`src/rtl/vram_arbiter.sv`:
```
// rtl/vram_arbiter.sv - single-port VRAM arbiter between a stalled Z80 CPU and a video fetcher
// Video wins by default; the CPU is forced in after STARVE_MAX video grants while it waits.
module vram_arbiter #(
  parameter int ADDR_W     = 10,
  parameter int DATA_W     = 8,
  parameter int STARVE_MAX = 4
) (
  input  logic              clk,
  input  logic              rst_n,
  input  logic              cpu_sel,
  input  logic              cpu_wrn,
  input  logic              cpu_rdn,
  input  logic [ADDR_W-1:0] cpu_addr,
  input  logic [DATA_W-1:0] cpu_wdata,
  output logic [DATA_W-1:0] cpu_rdata,
  output logic              cpu_ack,
  output logic              vram_busy,
  input  logic              vid_req,
  input  logic [ADDR_W-1:0] vid_addr,
  output logic              vid_valid,
  output logic [DATA_W-1:0] vid_rdata,
  output logic              vid_ovf,
  output logic              mem_en,
  output logic              mem_we,
  output logic [ADDR_W-1:0] mem_addr,
  output logic [DATA_W-1:0] mem_wdata,
  input  logic [DATA_W-1:0] mem_rdata
);

  localparam logic [2:0] STARVE_LIM = 3'(STARVE_MAX);

  logic              cpu_pend_q, cpu_pend_d;
  logic              cpu_done_q, cpu_done_d;
  logic              cpu_we_q, cpu_we_d;
  logic [ADDR_W-1:0] cpu_addr_q, cpu_addr_d;
  logic [DATA_W-1:0] cpu_wdata_q, cpu_wdata_d;
  logic              hold_full_q, hold_full_d;
  logic [ADDR_W-1:0] hold_addr_q, hold_addr_d;
  logic [2:0]        starve_q, starve_d;
  logic              ovf_q, ovf_d;
  logic              cpu_ack_q, cpu_ack_d;
  logic              cpu_rd_ack_q, cpu_rd_ack_d;
  logic              vid_valid_q, vid_valid_d;
  logic [DATA_W-1:0] cpu_rdata_q, cpu_rdata_d;
  logic [DATA_W-1:0] vid_rdata_q, vid_rdata_d;

  logic capture;
  logic force_cpu;
  logic gnt_cpu;
  logic gnt_hold;
  logic gnt_req;
  logic gnt_vid;

  // cpu_done blocks re-capture of a strobe that has already been serviced.
  assign capture   = !rst_n && cpu_sel && (!cpu_wrn || !cpu_rdn) && !cpu_pend_q && !cpu_done_q;
  assign force_cpu = !rst_n && cpu_pend_q && (starve_q == STARVE_LIM);
  assign gnt_cpu   = force_cpu || (!rst_n && cpu_pend_q && !hold_full_q && !vid_req);
  assign gnt_hold  = !rst_n && !force_cpu && hold_full_q;
  assign gnt_req   = !rst_n && !force_cpu && !hold_full_q && vid_req;
  assign gnt_vid   = gnt_hold || gnt_req;

  assign vram_busy = cpu_pend_q || capture;

  always_comb begin
    mem_en    = gnt_cpu || gnt_vid;
    mem_we    = gnt_cpu && cpu_we_q;
    mem_addr  = '0;
    mem_wdata = '0;
    if (gnt_cpu) begin
      mem_addr = cpu_addr_q;
      if (cpu_we_q) mem_wdata = cpu_wdata_q;
    end else if (gnt_hold) begin
      mem_addr = hold_addr_q;
    end else if (gnt_req) begin
      mem_addr = vid_addr;
    end
  end

  always_comb begin
    cpu_pend_d  = cpu_pend_q;
    cpu_done_d  = cpu_done_q;
    cpu_we_d    = cpu_we_q;
    cpu_addr_d  = cpu_addr_q;
    cpu_wdata_d = cpu_wdata_q;
    if (capture) begin
      cpu_pend_d  = 1'b1;
      cpu_we_d    = !cpu_wrn;
      cpu_addr_d  = cpu_addr;
      cpu_wdata_d = cpu_wdata;
    end
    if (gnt_cpu) cpu_pend_d = 1'b0;
    if (cpu_wrn && cpu_rdn) cpu_done_d = 1'b0;
    if (gnt_cpu) cpu_done_d = 1'b1;
  end

  // A request that loses arbitration parks in the hold slot; if the slot is
  // occupied and not draining this cycle, the request is lost.
  always_comb begin
    hold_full_d = hold_full_q;
    hold_addr_d = hold_addr_q;
    ovf_d       = ovf_q;
    if (gnt_hold) hold_full_d = 1'b0;
    if (vid_req && !gnt_req) begin
      if (!hold_full_q || gnt_hold) begin
        hold_full_d = 1'b1;
        hold_addr_d = vid_addr;
      end else begin
        ovf_d = 1'b1;
      end
    end
  end

  always_comb begin
    starve_d = starve_q;
    if (!cpu_pend_q || gnt_cpu) begin
      starve_d = 3'd0;
    end else if (gnt_vid && (starve_q != STARVE_LIM)) begin
      starve_d = starve_q + 3'd1;
    end
  end

  // RAM data arrives the cycle after the grant, so it is forwarded directly
  // in that cycle and captured for holding afterwards.
  always_comb begin
    cpu_ack_d    = gnt_cpu;
    cpu_rd_ack_d = gnt_cpu && !cpu_we_q;
    vid_valid_d  = gnt_vid;
    cpu_rdata_d  = cpu_rd_ack_q ? mem_rdata : cpu_rdata_q;
    vid_rdata_d  = vid_valid_q ? mem_rdata : vid_rdata_q;
  end

  assign cpu_ack   = cpu_ack_q;
  assign cpu_rdata = cpu_rd_ack_q ? mem_rdata : cpu_rdata_q;
  assign vid_valid = vid_valid_q;
  assign vid_rdata = vid_valid_q ? mem_rdata : vid_rdata_q;
  assign vid_ovf   = ovf_q;

  always_ff @(posedge clk or posedge rst_n) begin
    if (rst_n) begin
      cpu_pend_q   <= 1'b0;
      cpu_done_q   <= 1'b0;
      cpu_we_q     <= 1'b0;
      cpu_addr_q   <= '0;
      cpu_wdata_q  <= '0;
      hold_full_q  <= 1'b0;
      hold_addr_q  <= '0;
      starve_q     <= 3'd0;
      ovf_q        <= 1'b0;
      cpu_ack_q    <= 1'b0;
      cpu_rd_ack_q <= 1'b0;
      vid_valid_q  <= 1'b0;
      cpu_rdata_q  <= '0;
      vid_rdata_q  <= '0;
    end else begin
      cpu_pend_q   <= cpu_pend_d;
      cpu_done_q   <= cpu_done_d;
      cpu_we_q     <= cpu_we_d;
      cpu_addr_q   <= cpu_addr_d;
      cpu_wdata_q  <= cpu_wdata_d;
      hold_full_q  <= hold_full_d;
      hold_addr_q  <= hold_addr_d;
      starve_q     <= starve_d;
      ovf_q        <= ovf_d;
      cpu_ack_q    <= cpu_ack_d;
      cpu_rd_ack_q <= cpu_rd_ack_d;
      vid_valid_q  <= vid_valid_d;
      cpu_rdata_q  <= cpu_rdata_d;
      vid_rdata_q  <= vid_rdata_d;
    end
  end

endmodule

```
`config.mk`:
```
export PLATFORM = ihp-sg13g2
export DESIGN_NAME = vram_arbiter
export DESIGN_NICKNAME = d
export VERILOG_FILES = /design/src/rtl/vram_arbiter.sv
export SDC_FILE = /design/constraint.sdc
export NUM_CORES = 1
export LEC_CHECK = 0
export BUFFER_PORTS_ARGS = -buffer_cell sg13g2_buf_2
export CORE_ASPECT_RATIO = 2
export CORE_MARGIN = 25
export CORE_UTILIZATION = 47
export DETAILED_ROUTE_END_ITERATION = 7
export GPL_ROUTABILITY_DRIVEN = 0
export HOLD_SLACK_MARGIN = 0.08
export PLACE_DENSITY = 0.87
export SYNTH_ARGS = -nofsm -noshare
export SYNTH_HDL_FRONTEND = slang
export SYNTH_SLANG_ARGS = --single-unit
```
`constraint.sdc`:
```
create_clock -name clk -period 1.9 [get_ports clk]
set_clock_uncertainty 0.15 [all_clocks]
set_input_delay 0.38 -clock clk [delete_from_list [all_inputs] [get_ports clk]]
set_output_delay 0.38 -clock clk [all_outputs]
set_load 0.03 [all_outputs]
```
=== Word level (Yosys, flattened, before mapping) ===
Cells that the tools add are included.

* Register bits after elaboration: 55
* Output and inout port bits: 40

* Bitwise gates (word level): 1
* Add/subtract/negate cells: 1
* Equal/unequal tests: 2
* Muxes and demuxes: 16
* Reductions and logical operators: 39

{| class="wikitable"
|+ Operators by type and width
! cell !! count
|-
| 8-bit 2-to-1 mux || 4
|-
| 10-bit 2-to-1 mux || 3
|-
| 1-bit logical AND || 17
|-
| 1-bit zero test || 10
|-
| 1-bit logical OR || 7
|-
| 1-bit 2-to-1 mux || 7
|-
| 3-bit 2-to-1 mux || 2
|-
| 2-bit nonzero test || 3
|-
| 2-bit AND reduction || 2
|-
| 3-bit by 1-bit adder with 3-bit output, second input constant || 1
|-
| 3-bit == test, second input constant || 1
|-
| 3-bit != test, second input constant || 1
|-
| 1-bit inverter || 1
|}

=== Longest topological paths before layout ===
Gate-level depths: netlist (run 1).

* Word-level depth: 11
* Gate-level depth with buffers: 7

=== Worst setup path before layout (run 1) ===
Ideal clock, no wire load.

* Path kind: input to register
* From: input port rst_n
* To: register starve_q[0]
* Buffers on the path: 1
* Data arrival time: 1.511 ns
* Stages on the path: 4
* Setup slack: 0.107 ns
* Setup time: 0.133 ns
* Cell sequence: buf_4 -> inv_1 -> nor2_1 -> nor3_1

* Cells in the longest elaborated chain, start to end: 10

{| class="wikitable"
|+ RTL lines
! item !! RTL line !! source
|-
| from (decl) || 9 || <nowiki>input logic rst_n,</nowiki>
|-
| 1-bit zero test (no source line) (*) || n/a ||
|-
| 1-bit logical AND || 56, 57 ||
|-
| 1-bit logical AND || 56 || <nowiki>assign force_cpu = !rst_n && cpu_pend_q && (starve_q == STARVE_LIM);</nowiki>
|-
| 1-bit zero test || 58, 59 ||
|-
| 1-bit logical AND || 58, 59 ||
|-
| 1-bit logical AND (2 in series) || 59 || <nowiki>assign gnt_req = !rst_n && !force_cpu && !hold_full_q && vid_req;</nowiki>
|-
| 1-bit logical OR || 60 || <nowiki>assign gnt_vid = gnt_hold || gnt_req;</nowiki>
|-
| 1-bit logical AND || 117 || <nowiki>end else if (gnt_vid && (starve_q != STARVE_LIM)) begin</nowiki>
|-
| 2-bit nonzero test (no source line) || n/a ||
|-
| to (signal assigned) || 162 || <nowiki>starve_q <= starve_d;</nowiki>
|-
| to (decl) || 39 || <nowiki>logic [2:0] starve_q, starve_d;</nowiki>
|}

Every way passes the cells marked *; elsewhere a longest branch is shown, timed or not.
A chain may end at the register's enable or synchronous reset.

=== Worst setup path in the final report (run 1) ===
* From: register starve_q[0]
* To: output port mem_addr[4]

* Cells in the longest elaborated chain, start to end: 9

{| class="wikitable"
|+ RTL lines
! item !! RTL line !! source
|-
| 3-bit == test (*) || 56 ||
|-
| 1-bit logical AND (*) || 56 ||
|-
| 1-bit zero test || 58, 59 ||
|-
| 1-bit logical AND || 58, 59 ||
|-
| 1-bit logical AND (2 in series) || 59 ||
|-
| 10-bit 2-to-1 mux || 74 || <nowiki>end else if (gnt_req) begin</nowiki>
|-
| 10-bit 2-to-1 mux || 72 || <nowiki>end else if (gnt_hold) begin</nowiki>
|-
| 10-bit 2-to-1 mux (*) || 69 || <nowiki>if (gnt_cpu) begin</nowiki>
|-
| to (decl) || 25 || <nowiki>output logic [ADDR_W-1:0] mem_addr,</nowiki>
|}

Marked as above.

==> results of run 1 <==
how the worst max path moves through the flow:
stage / slack [ns] / start / end / cells after the start
3_5_place_dp: 0.16 / vid_req / mem_addr[4] / 7
6_report: 0.11 / starve_q[0] / mem_addr[4] / 6
3_3_place_gp: 0.20 / vid_req / mem_addr[2] / 7
2_1_floorplan: 0.09 / rst_n / cpu_ack / 2
5_1_grt: 0.001 / starve_q[0] / mem_addr[3] / 6
4_1_cts: 0.05 / starve_q[0] / mem_addr[4] / 6
metal layers:
layer   up-vias  track usage  wire, µm
Metal1     1025            -         -
Metal2      889        0.165      5480
Metal3       47       0.0790      3720
Metal4        0     0.000613       305
Metal5        -            0         0
kinds of logic (layout without fill, tap and decap cells):
logic type | count (synthesis) | in the layout | share of synthesized area
AND/OR/NAND/NOR | 65 | 65 | 0.136
AO/OA/AOI/OAI | 40 | 40 | 0.0960
flip-flops | 55 | 55 | 0.590
XOR/XNOR | 2 | 2 | 0.00635
multiplexers | 34 | 34 | 0.135
buffers and inverters | 19 | 129 | 0.0369
stage by stage:
stage / hold slack (ns) / instance area (µm²) / util / power (µW) / worst slack (ns)
after global routing: 0.115 / 5580 / 0.593 / 3550 / 0.00117
after CTS: 0.127 / 5520 / 0.587 / 3410 / 0.0469
final: 0.137 / 5580 / 0.593 / 3400 / 0.107
after floorplan: 0.113 / 4570 / - / 2730 / 0.0885
after detailed placement: 0.128 / 5390 / 0.573 / 3010 / 0.162
after global placement: 0.124 / 5390 / 0.573 / 2980 / 0.203
sequential cells by signal, indices dropped and copies added (netlist names), 3 cells and up:
name	count
starve_q	3
cpu_addr_q	10
hold_addr_q	10
cpu_wdata_q	8
vid_rdata_q	8
cpu_rdata_q	8
Yosys cell counts:
cell type | count | area (µm²)
mux2_1 | 34 | 617
a22oi_1 | 9 | 97.6
dfrbpq_1 | 55 | 2690
nor2_1 | 4 | 29.0
nor4_2 | 1 | 21.8
buf_1 | 8 | 58.1
inv_1 | 3 | 16.3
nor3_2 | 1 | 16.3
nand3_1 | 10 | 90.7
o21ai_1 | 13 | 118
and2_1 | 11 | 99.8
nand2_1 | 6 | 43.5
or2_1 | 1 | 9.07
a21o_1 | 15 | 191
nand4_1 | 11 | 120
nor2b_1 | 14 | 127
xor2_1 | 1 | 14.5
a21oi_1 | 2 | 18.1
buf_4 | 4 | 58.1
a21oi_2 | 1 | 14.5
nor3_1 | 1 | 9.07
nor2_2 | 2 | 21.8
xnor2_1 | 1 | 14.5
buf_2 | 4 | 36.3
nand3b_1 | 2 | 25.4
nand2b_1 | 1 | 9.07
power by group through the flow:
| stage | logic (µW) | clock network [µW] | registers (µW) |
|---|---|---|---|
| floorplan | 552 | 0 | 2180 |
| global placement | 767 | 0 | 2210 |
| detailed placement | 791 | 0 | 2220 |
| CTS | 794 | 415 | 2200 |
| global route | 865 | 457 | 2220 |
| finish | 794 | 406 | 2200 |
timing repair:
action / in CTS / in global routing
hold endpoints to repair: 0 / 0
setup endpoints to repair: 0 / 15
resized for setup: 0 / 2
setup buffers: 0 / 7
worst max-delay path: stages, from the launching register on:
cell      delay (ns)
dfrbpq_1        0.21
nor2_2          0.10
a21oi_2         0.11
nor3_2          0.23
buf_8           0.14
a21o_1          0.11
buf_2           0.13
cells in the final DEF, fill, tap and decap left out, drive strengths merged:
| master | count |
|---|---|
| nand3b | 2 |
| o21ai | 13 |
| or2 | 1 |
| buf | 125 |
| nor4 | 1 |
| dfrbpq | 55 |
| nor2b | 14 |
| nor2 | 6 |
| nand2b | 1 |
| nand3 | 10 |
| a22oi | 9 |
| and2 | 11 |
| nand4 | 11 |
| nor3 | 2 |
| nand2 | 6 |
| a21o | 15 |
| inv | 4 |
| xnor2 | 1 |
| mux2 | 34 |
| xor2 | 1 |
| a21oi | 3 |
cell type report:
type | count | area share
clock inverter | 1 | 0.000976
inverter | 3 | 0.00293
clock buffer | 9 | 0.0234
sequential | 55 | 0.483
timing repair buffer | 116 | 0.183
multi-input combinational | 141 | 0.306
==> results.sh, run 1 <==
export IMPL_outcome="finished clean"
export IMPL_overflow=0
export IMPL_grt_max_degree=9
export IMPL_syn_area_um2=4570
export IMPL_initial_core_util=0.486
export IMPL_worstMarginPinSlew_ns=0.236
export IMPL_wl_mm=9.51
export IMPL_drc=0
export IMPL_setup_violations=0
export IMPL_setup_tns_ns=0
export IMPL_placedCellCount=308
export IMPL_h_tree_depth=3
export IMPL_area_growth_pct=22.0
export IMPL_regArea_um2=2690
export IMPL_placementRows=36
export IMPL_antenna_found_initial=0
export IMPL_routed_via_density=6.03
export IMPL_clock_fmax_mhz=558
export IMPL_drtPass1Iterations=4
export IMPL_synth_ff_latch_count=55
export IMPL_synth_cell_types=26
export IMPL_core_um2=9410
export IMPL_drv_fanout=0
export IMPL_hold_start="cpu_we_q"
export IMPL_boundaryPins=82
export IMPL_portBuffers=81
export IMPL_die_area_um2=22700
export IMPL_p_sw_uw=772
export IMPL_clk_pin_slew_ns=0.05
export IMPL_fillers=490
export IMPL_synth_area_per_cell_um2=21.3
export IMPL_taps=0
export IMPL_timing_rr_end="hold_addr_q[7]"
export IMPL_cts_tree="done"
export IMPL_ys_seq_area_frac=0.590
export IMPL_diodes=0
export IMPL_maxCapViolCount=0
export IMPL_relSlewSlack=0.906
export IMPL_cp_end_kind="output pin"
export IMPL_fin_crit_sh=0.944
export IMPL_layout_cells_non_filler=325
export IMPL_hold_end="cpu_we_q"
export IMPL_r2r_start="starve_q[2]"
export IMPL_num_vias=1961
export IMPL_synth_cells=215
export IMPL_crit_required_ns=1.37
export IMPL_cts_buffers=9
export IMPL_final_antenna_net_count=0
export IMPL_hold_path_class="flip-flop to flip-flop"
export IMPL_period_needed_ns=1.79
export IMPL_drive_above_1_share=0.317
export IMPL_slew_violations=0
export IMPL_p_int_uw=2630
export IMPL_nNetsFinal=368
export IMPL_ys_warn_count=1
export IMPL_holdBufCountCts=0
export IMPL_dp_hpwl_mm=7.83
export IMPL_grt_pass1_wl_mm=14.0
export IMPL_first_global_vias=1919
export IMPL_leakagePower_uw=0.274
export IMPL_pwr_share_comb=0.234
export IMPL_critPathArrivalTime_ns=1.26
export IMPL_grtUsageTotal=0.0587
export IMPL_path_max_fanout=8
export IMPL_switching_share=0.227
export IMPL_start_kind="flip-flop"
export IMPL_p_clk_frac=0.119
export IMPL_power_density_nw_per_um2=609
export IMPL_r2r_setup_slack_ns=0.48
export IMPL_multi_input_area_um2=1710
export IMPL_die_h_um=189
export IMPL_fp_dieW_um=120
export IMPL_worstSetupPathType="flip-flop to output pin"
export IMPL_whs_path_depth=2
export IMPL_clock_path_buffers=2
export IMPL_cts_root_buf="buf_4"
export IMPL_syn_nets=257
export IMPL_clock_sinks=55
export IMPL_drt_iter0_markers=126
export IMPL_p_seq_frac=0.647
export IMPL_clock_latency_ns=0.23
export IMPL_wl_per_cell_um=29.3
export IMPL_peakVddDrop_mv=4.13
export IMPL_hold_viol=0
export IMPL_r2r_cells=6
export IMPL_rsz0062_at_grt="no"
Power figures use the tool's default switching activity.
==> run 2: changes to the inputs <==
- ABC_AREA: unset -> 1
==> run 2 against run 1 <==
  * Wire length fell by 2.7%
  * Final area fell by 2.7%
  * Count of clock-buffer cells in the layout did not move
  * Clock power fell by 1%
==> results.sh, run 2 <==
export IMPL_cp_end_kind="output pin"
export IMPL_post_route_cell_area_um2=5430
export IMPL_rsz0062_at_grt="no"
export IMPL_ys_top_cells_by_area="dfrbpq_1 60%, mux2_1 11%, nand2_1 7.4%"
export IMPL_clock_sinks=55
export IMPL_die_h_um=188
export IMPL_wl_mm=9.26
export IMPL_synth_comb_area_leader="simple AND/OR/NAND/NOR gates"
export IMPL_leakagePower_uw=0.275
export IMPL_crit_end="mem_addr[7]"
export IMPL_synth_compound_area_frac=0.0299
export IMPL_routedLengthmetal2_mm=5.48
export IMPL_clock_latency_ns=0.23
export IMPL_boundaryPins=82
export IMPL_critPathArrivalTime_ns=1.22
export IMPL_synth_xor_area_share=0.00646
export IMPL_synthFlopType="dfrbpq_1"
export IMPL_setup_violations=0
export IMPL_outcome="finished clean"
export IMPL_fin_crit_sh=0.921
export IMPL_worstMarginPinSlew_ns=0.245
export IMPL_worstSetupPathType="flip-flop to output pin"
export IMPL_grtUsageTotal=0.0567
export IMPL_clock_fmax_mhz=572
export IMPL_ys_warn_count=1
export IMPL_clock_path_buffers=2
export IMPL_drv_fanout=0
export IMPL_final_common_cell="buf_2"
export IMPL_r2r_cells=8
export IMPL_final_cell_mix="84 x buf_2, 55 x dfrbpq_1, 46 x nand2_1, 27 x mux2_1, 21 x nor2_1"
export IMPL_core_um2=9340
export IMPL_syn_nets=278
export IMPL_path_max_fanout=8
export IMPL_num_vias=1917
export IMPL_crit_required_ns=1.37
export IMPL_crit_start="starve_q[0]"
export IMPL_maxCapViolCount=0
export IMPL_start_kind="flip-flop"
export IMPL_syn_area_um2=4500
export IMPL_placed_area_um2=5270
export IMPL_largestRegisters="cpu_addr_q (10), hold_addr_q (10)"
export IMPL_ys_seq_area_frac=0.599
export IMPL_yosysMostFrequentCell="dfrbpq_1"
export IMPL_cts_root_buf="buf_4"
export IMPL_antenna_found_initial=0
export IMPL_synth_ff_latch_count=55
export IMPL_dr_wl_metal4_um=411
export IMPL_final_antenna_net_count=0
export IMPL_nNetsFinal=381
export IMPL_power_density_nw_per_um2=626
export IMPL_synth_simple_area_share=0.207
export IMPL_synth_commonest_cells="55 x dfrbpq_1, 46 x nand2_1, 27 x mux2_1"
export IMPL_peakVddDrop_mv=4.70
export IMPL_cts_tree="done"
export IMPL_r2r_setup_slack_ns=0.49
export IMPL_drc=0
export IMPL_relSlewSlack=0.902
export IMPL_portBuffers=81
export IMPL_cts_resized=0
export IMPL_clk_pin_slew_ns=0.05
export IMPL_dp_hpwl_mm=7.94
export IMPL_muxShareOfSynthArea=0.109
export IMPL_overflow=0
export IMPL_area_growth_pct=20.7
export IMPL_hold_path_class="flip-flop to flip-flop"
export IMPL_fillers=506
export IMPL_grt_max_degree=9
export IMPL_cts_buffers=9
export IMPL_setup_tns_ns=0
export IMPL_h_tree_depth=3
export IMPL_hold_slack_ns=0.135
export IMPL_hold_viol=0
export IMPL_design_power_total_uw=3400
export IMPL_drt_iter0_markers=109
export IMPL_diodes=0
export IMPL_timing_rr_end="hold_addr_q[6]"
export IMPL_fp_dieW_um=119
export IMPL_wl_per_cell_um=27.4
export IMPL_synth_top_cell_area_share=0.599
export IMPL_drive_above_1_share=0.331
export IMPL_taps=0
export IMPL_synth_cells=236
export IMPL_grt_pass1_wl_mm=13.5
export IMPL_routed_via_density=5.67
export IMPL_drtPass1Iterations=4
export IMPL_synth_largest_area_cell="dfrbpq_1"
export IMPL_synth_cell_types=20
export IMPL_wl_metal3_mm=3.36
export IMPL_slew_violations=0
export IMPL_initial_core_util=0.481
export IMPL_first_global_vias=1867
export IMPL_die_area_um2=22400
export IMPL_r2r_start="starve_q[0]"
export IMPL_synth_area_per_cell_um2=19.1
export IMPL_period_needed_ns=1.75
export IMPL_placementRows=36
export IMPL_holdBufCountCts=0
export IMPL_postCtsSetupRepairBufs=0
## run 2: cell count changes after synthesis, sizes merged, moves of 11 or more
cell and delta:
nand2 +54, nor2 +16, a21o -13, inv +12, nor2b -12, and2 -11
## run 2: routing by layer
| layer | vias up | part of all wire | track usage |
|---|---|---|---|
| Metal1 | 1019 | - | - |
| Metal2 | 842 | 0.59 | 0.167 |
| Metal3 | 56 | 0.36 | 0.0697 |
| Metal4 | 0 | 0.044 | 0.000822 |
| Metal5 | - | 0 | 0 |
## run 2: where the power goes
part,total [µW],switching (µW),internal (µW)
registers,2200,119,2080
clock network,400,223,176
logic,799,453,346
## run 2: worst min-delay path by stage
stage	startpoint	to	cells after the start
final	vid_ovf	vid_ovf	2
after global routing	cpu_wrn	cpu_we_q	2
after CTS	cpu_we_q	cpu_rd_ack_q	1
after detailed placement	vid_ovf	vid_ovf	2
after global placement	vid_ovf	vid_ovf	2
after floorplan	cpu_we_q	cpu_rd_ack_q	1
## run 2: cell families (layout without fill, tap and decap cells)
kind of cell           Yosys count  in the layout
AO/OA/AOI/OAI                   14             14
AND/OR/NAND/NOR                111            111
multiplexers                    27             27
flip-flops                      55             55
XOR/XNOR                         2              2
buffers and inverters           27            129
## run 2: per-stage QoR
| stage | setup WS [ns] | std cells | util |
|---|---|---|---|
| 2_1_floorplan | 0.249 | 236 | - |
| 3_3_place_gp | 0.138 | 328 | 0.564 |
| 3_5_place_dp | 0.103 | 328 | 0.564 |
| 4_1_cts | 0.0594 | 338 | 0.579 |
| 5_1_grt | 0.0158 | 338 | 0.581 |
| 6_report | 0.150 | 338 | 0.581 |
## run 2: critical path, cell delays in order (launching register included)
cell	delay (ns)
dfrbpq_1	0.23
nor2_2	0.07
nand3_1	0.06
nand2_2	0.08
nor2b_1	0.13
buf_4	0.15
nand2_1	0.09
nand3_1	0.06
buf_2	0.12
## run 2: final cells by class
cell class / instances / area (µm²) / area share
Sequential cell: 55 / 2690 / 0.497
Clock buffer: 9 / 131 / 0.0241
Multi-Input combinational cell: 154 / 1580 / 0.292
Clock inverter: 1 / 5.44 / 0.00100
Timing Repair Buffer: 104 / 922 / 0.170
Inverter: 15 / 88.9 / 0.0164
==> run 3: changes to the inputs <==
- HOLD_SLACK_MARGIN: 0.08 -> 0.15
==> run 3 against run 2 <==
  * Global-route usage barely moved
  * Critical path depth stayed put
  * Worst setup slack improved by 0.0022 ns
  * Wire length grew 0.51%
  * Largest cell class unchanged
==> results.sh, run 3 (synthesis results as in run 2) <==
export IMPL_routedLengthmetal2_mm=5.69
export IMPL_dr_wl_metal4_um=230
export IMPL_grtUsageTotal=0.0569
export IMPL_peakVddDrop_mv=4.71
export IMPL_fillers=502
export IMPL_setup_violations=0
export IMPL_fp_dieW_um=119
export IMPL_wl_per_cell_um=27.2
export IMPL_critPathArrivalTime_ns=1.22
export IMPL_path_max_fanout=8
export IMPL_overflow=0
export IMPL_core_um2=9340
export IMPL_hold_slack_ns=0.150
export IMPL_portBuffers=81
export IMPL_crit_chain="nor2_2, nand3_1, nand2_2, nor2b_1, buf_4, nand2_1, nand3_1, buf_2"
export IMPL_antenna_found_initial=0
export IMPL_clock_latency_ns=0.23
export IMPL_outcome="finished clean"
export IMPL_clock_sinks=55
export IMPL_h_tree_depth=3
export IMPL_relSlewSlack=0.902
export IMPL_drtPass1Iterations=4
export IMPL_num_vias=1917
export IMPL_drive_above_1_share=0.327
export IMPL_cts_tree="done"
export IMPL_die_area_um2=22400
export IMPL_drt_iter0_markers=142
export IMPL_wl_metal3_mm=3.38
export IMPL_design_power_total_uw=3410
export IMPL_clock_fmax_mhz=572
export IMPL_wl_mm=9.30
export IMPL_power_density_nw_per_um2=622
export IMPL_hold_path_class="flip-flop to flip-flop"
export IMPL_grt_max_degree=9
export IMPL_drc=0
export IMPL_diodes=0
export IMPL_worstSetupPathType="flip-flop to output pin"
export IMPL_taps=0
export IMPL_dp_hpwl_mm=7.94
export IMPL_leakagePower_uw=0.273
export IMPL_slew_violations=0
export IMPL_cp_end_kind="output pin"
export IMPL_initial_core_util=0.481
export IMPL_drv_fanout=0
export IMPL_setup_tns_ns=0
export IMPL_clk_pin_slew_ns=0.05
export IMPL_first_global_vias=1884
export IMPL_hold_viol=0
export IMPL_fin_crit_sh=0.920
export IMPL_grt_pass1_wl_mm=13.5
export IMPL_maxCapViolCount=0
export IMPL_final_antenna_net_count=0
export IMPL_crit_required_ns=1.37
export IMPL_slowest_stage="dfrbpq_1"
export IMPL_nNetsFinal=385
export IMPL_largestRegisters="cpu_addr_q (10), hold_addr_q (10)"
export IMPL_rsz0062_at_grt="no"
export IMPL_final_common_cell="buf_2"
export IMPL_die_h_um=188
export IMPL_placementRows=36
export IMPL_final_cell_mix="84 x buf_2, 55 x dfrbpq_1, 46 x nand2_1, 27 x mux2_1, 21 x nor2_1"
export IMPL_boundaryPins=82
export IMPL_multi_input_area_um2=1580
export IMPL_regArea_um2=2690
export IMPL_worstMarginPinSlew_ns=0.247
export IMPL_routed_via_density=5.61
export IMPL_clock_path_buffers=2
export IMPL_start_kind="flip-flop"
export IMPL_cpPeakStageDelay_ns=0.23
export IMPL_cp_common_cell="nand3_1"
export IMPL_area_growth_pct=21.9
export IMPL_period_needed_ns=1.75
export IMPL_cts_root_buf="buf_4"
export IMPL_cts_buffers=9
==> run 3: cell type report <==
| cell class | instances | share of cell area |
|---|---|---|
| inverters | 15 | 0.0162 |
| repair buffers | 108 | 0.178 |
| clock inverters | 1 | 0.000993 |
| multi-input cells | 154 | 0.289 |
| flip-flops and latches | 55 | 0.492 |
| clock buffers | 9 | 0.0238 |
==> run 3: timing repair <==
item	in CTS	in global routing
endpoints found under the hold margin	3	0
setup endpoints to repair	0	10
gates resized for setup	0	5
hold buffers	3	0
setup buffers	0	1
==> run 3: metal layers <==
layer | share of wire | track usage
Metal2 | 0.61 | 0.167
Metal3 | 0.36 | 0.0700
Metal4 | 0.025 | 0.000822
Metal5 | 0 | 0
==> run 3: report_power, final <==
part | internal (µW) | total [µW] | switching (µW)
Combinational | 357 | 815 | 457
Clock | 176 | 399 | 223
Sequential | 2080 | 2200 | 119
Total | 2610 | 3410 | 800
==> run 3: worst paths after layout <==
kind                                  end  slack, ns            from  cells past startpoint
hold / removal             hold_addr_q[1]       0.15  hold_addr_q[1]                      2
hold reg to reg            hold_addr_q[1]       0.15  hold_addr_q[1]                      2
setup / recovery              mem_addr[5]       0.15     starve_q[0]                      8
min in group asynchronous     hold_full_q       0.26           rst_n                      2
setup reg to reg           hold_addr_q[6]       0.48     starve_q[0]                      8
max in group asynchronous         cpu_ack       0.45           rst_n                      6
==> run 3: critical path, delay by kind of cell (launching register included) <==
family,cells,cell delay (ns)
flip-flops,1,0.23
buffers and inverters,2,0.28
AND/OR/NAND/NOR,6,0.47
==> run 3: through the flow <==
stage | area [µm²] | util | setup WS [ns] | std cells
3_5_place_dp | 5270 | 0.564 | 0.103 | 328
3_3_place_gp | 5270 | 0.564 | 0.138 | 328
2_1_floorplan | 4500 | - | 0.249 | 236
4_1_cts | 5460 | 0.584 | 0.0239 | 341
5_1_grt | 5480 | 0.587 | 0.0158 | 342
6_report | 5480 | 0.587 | 0.153 | 342
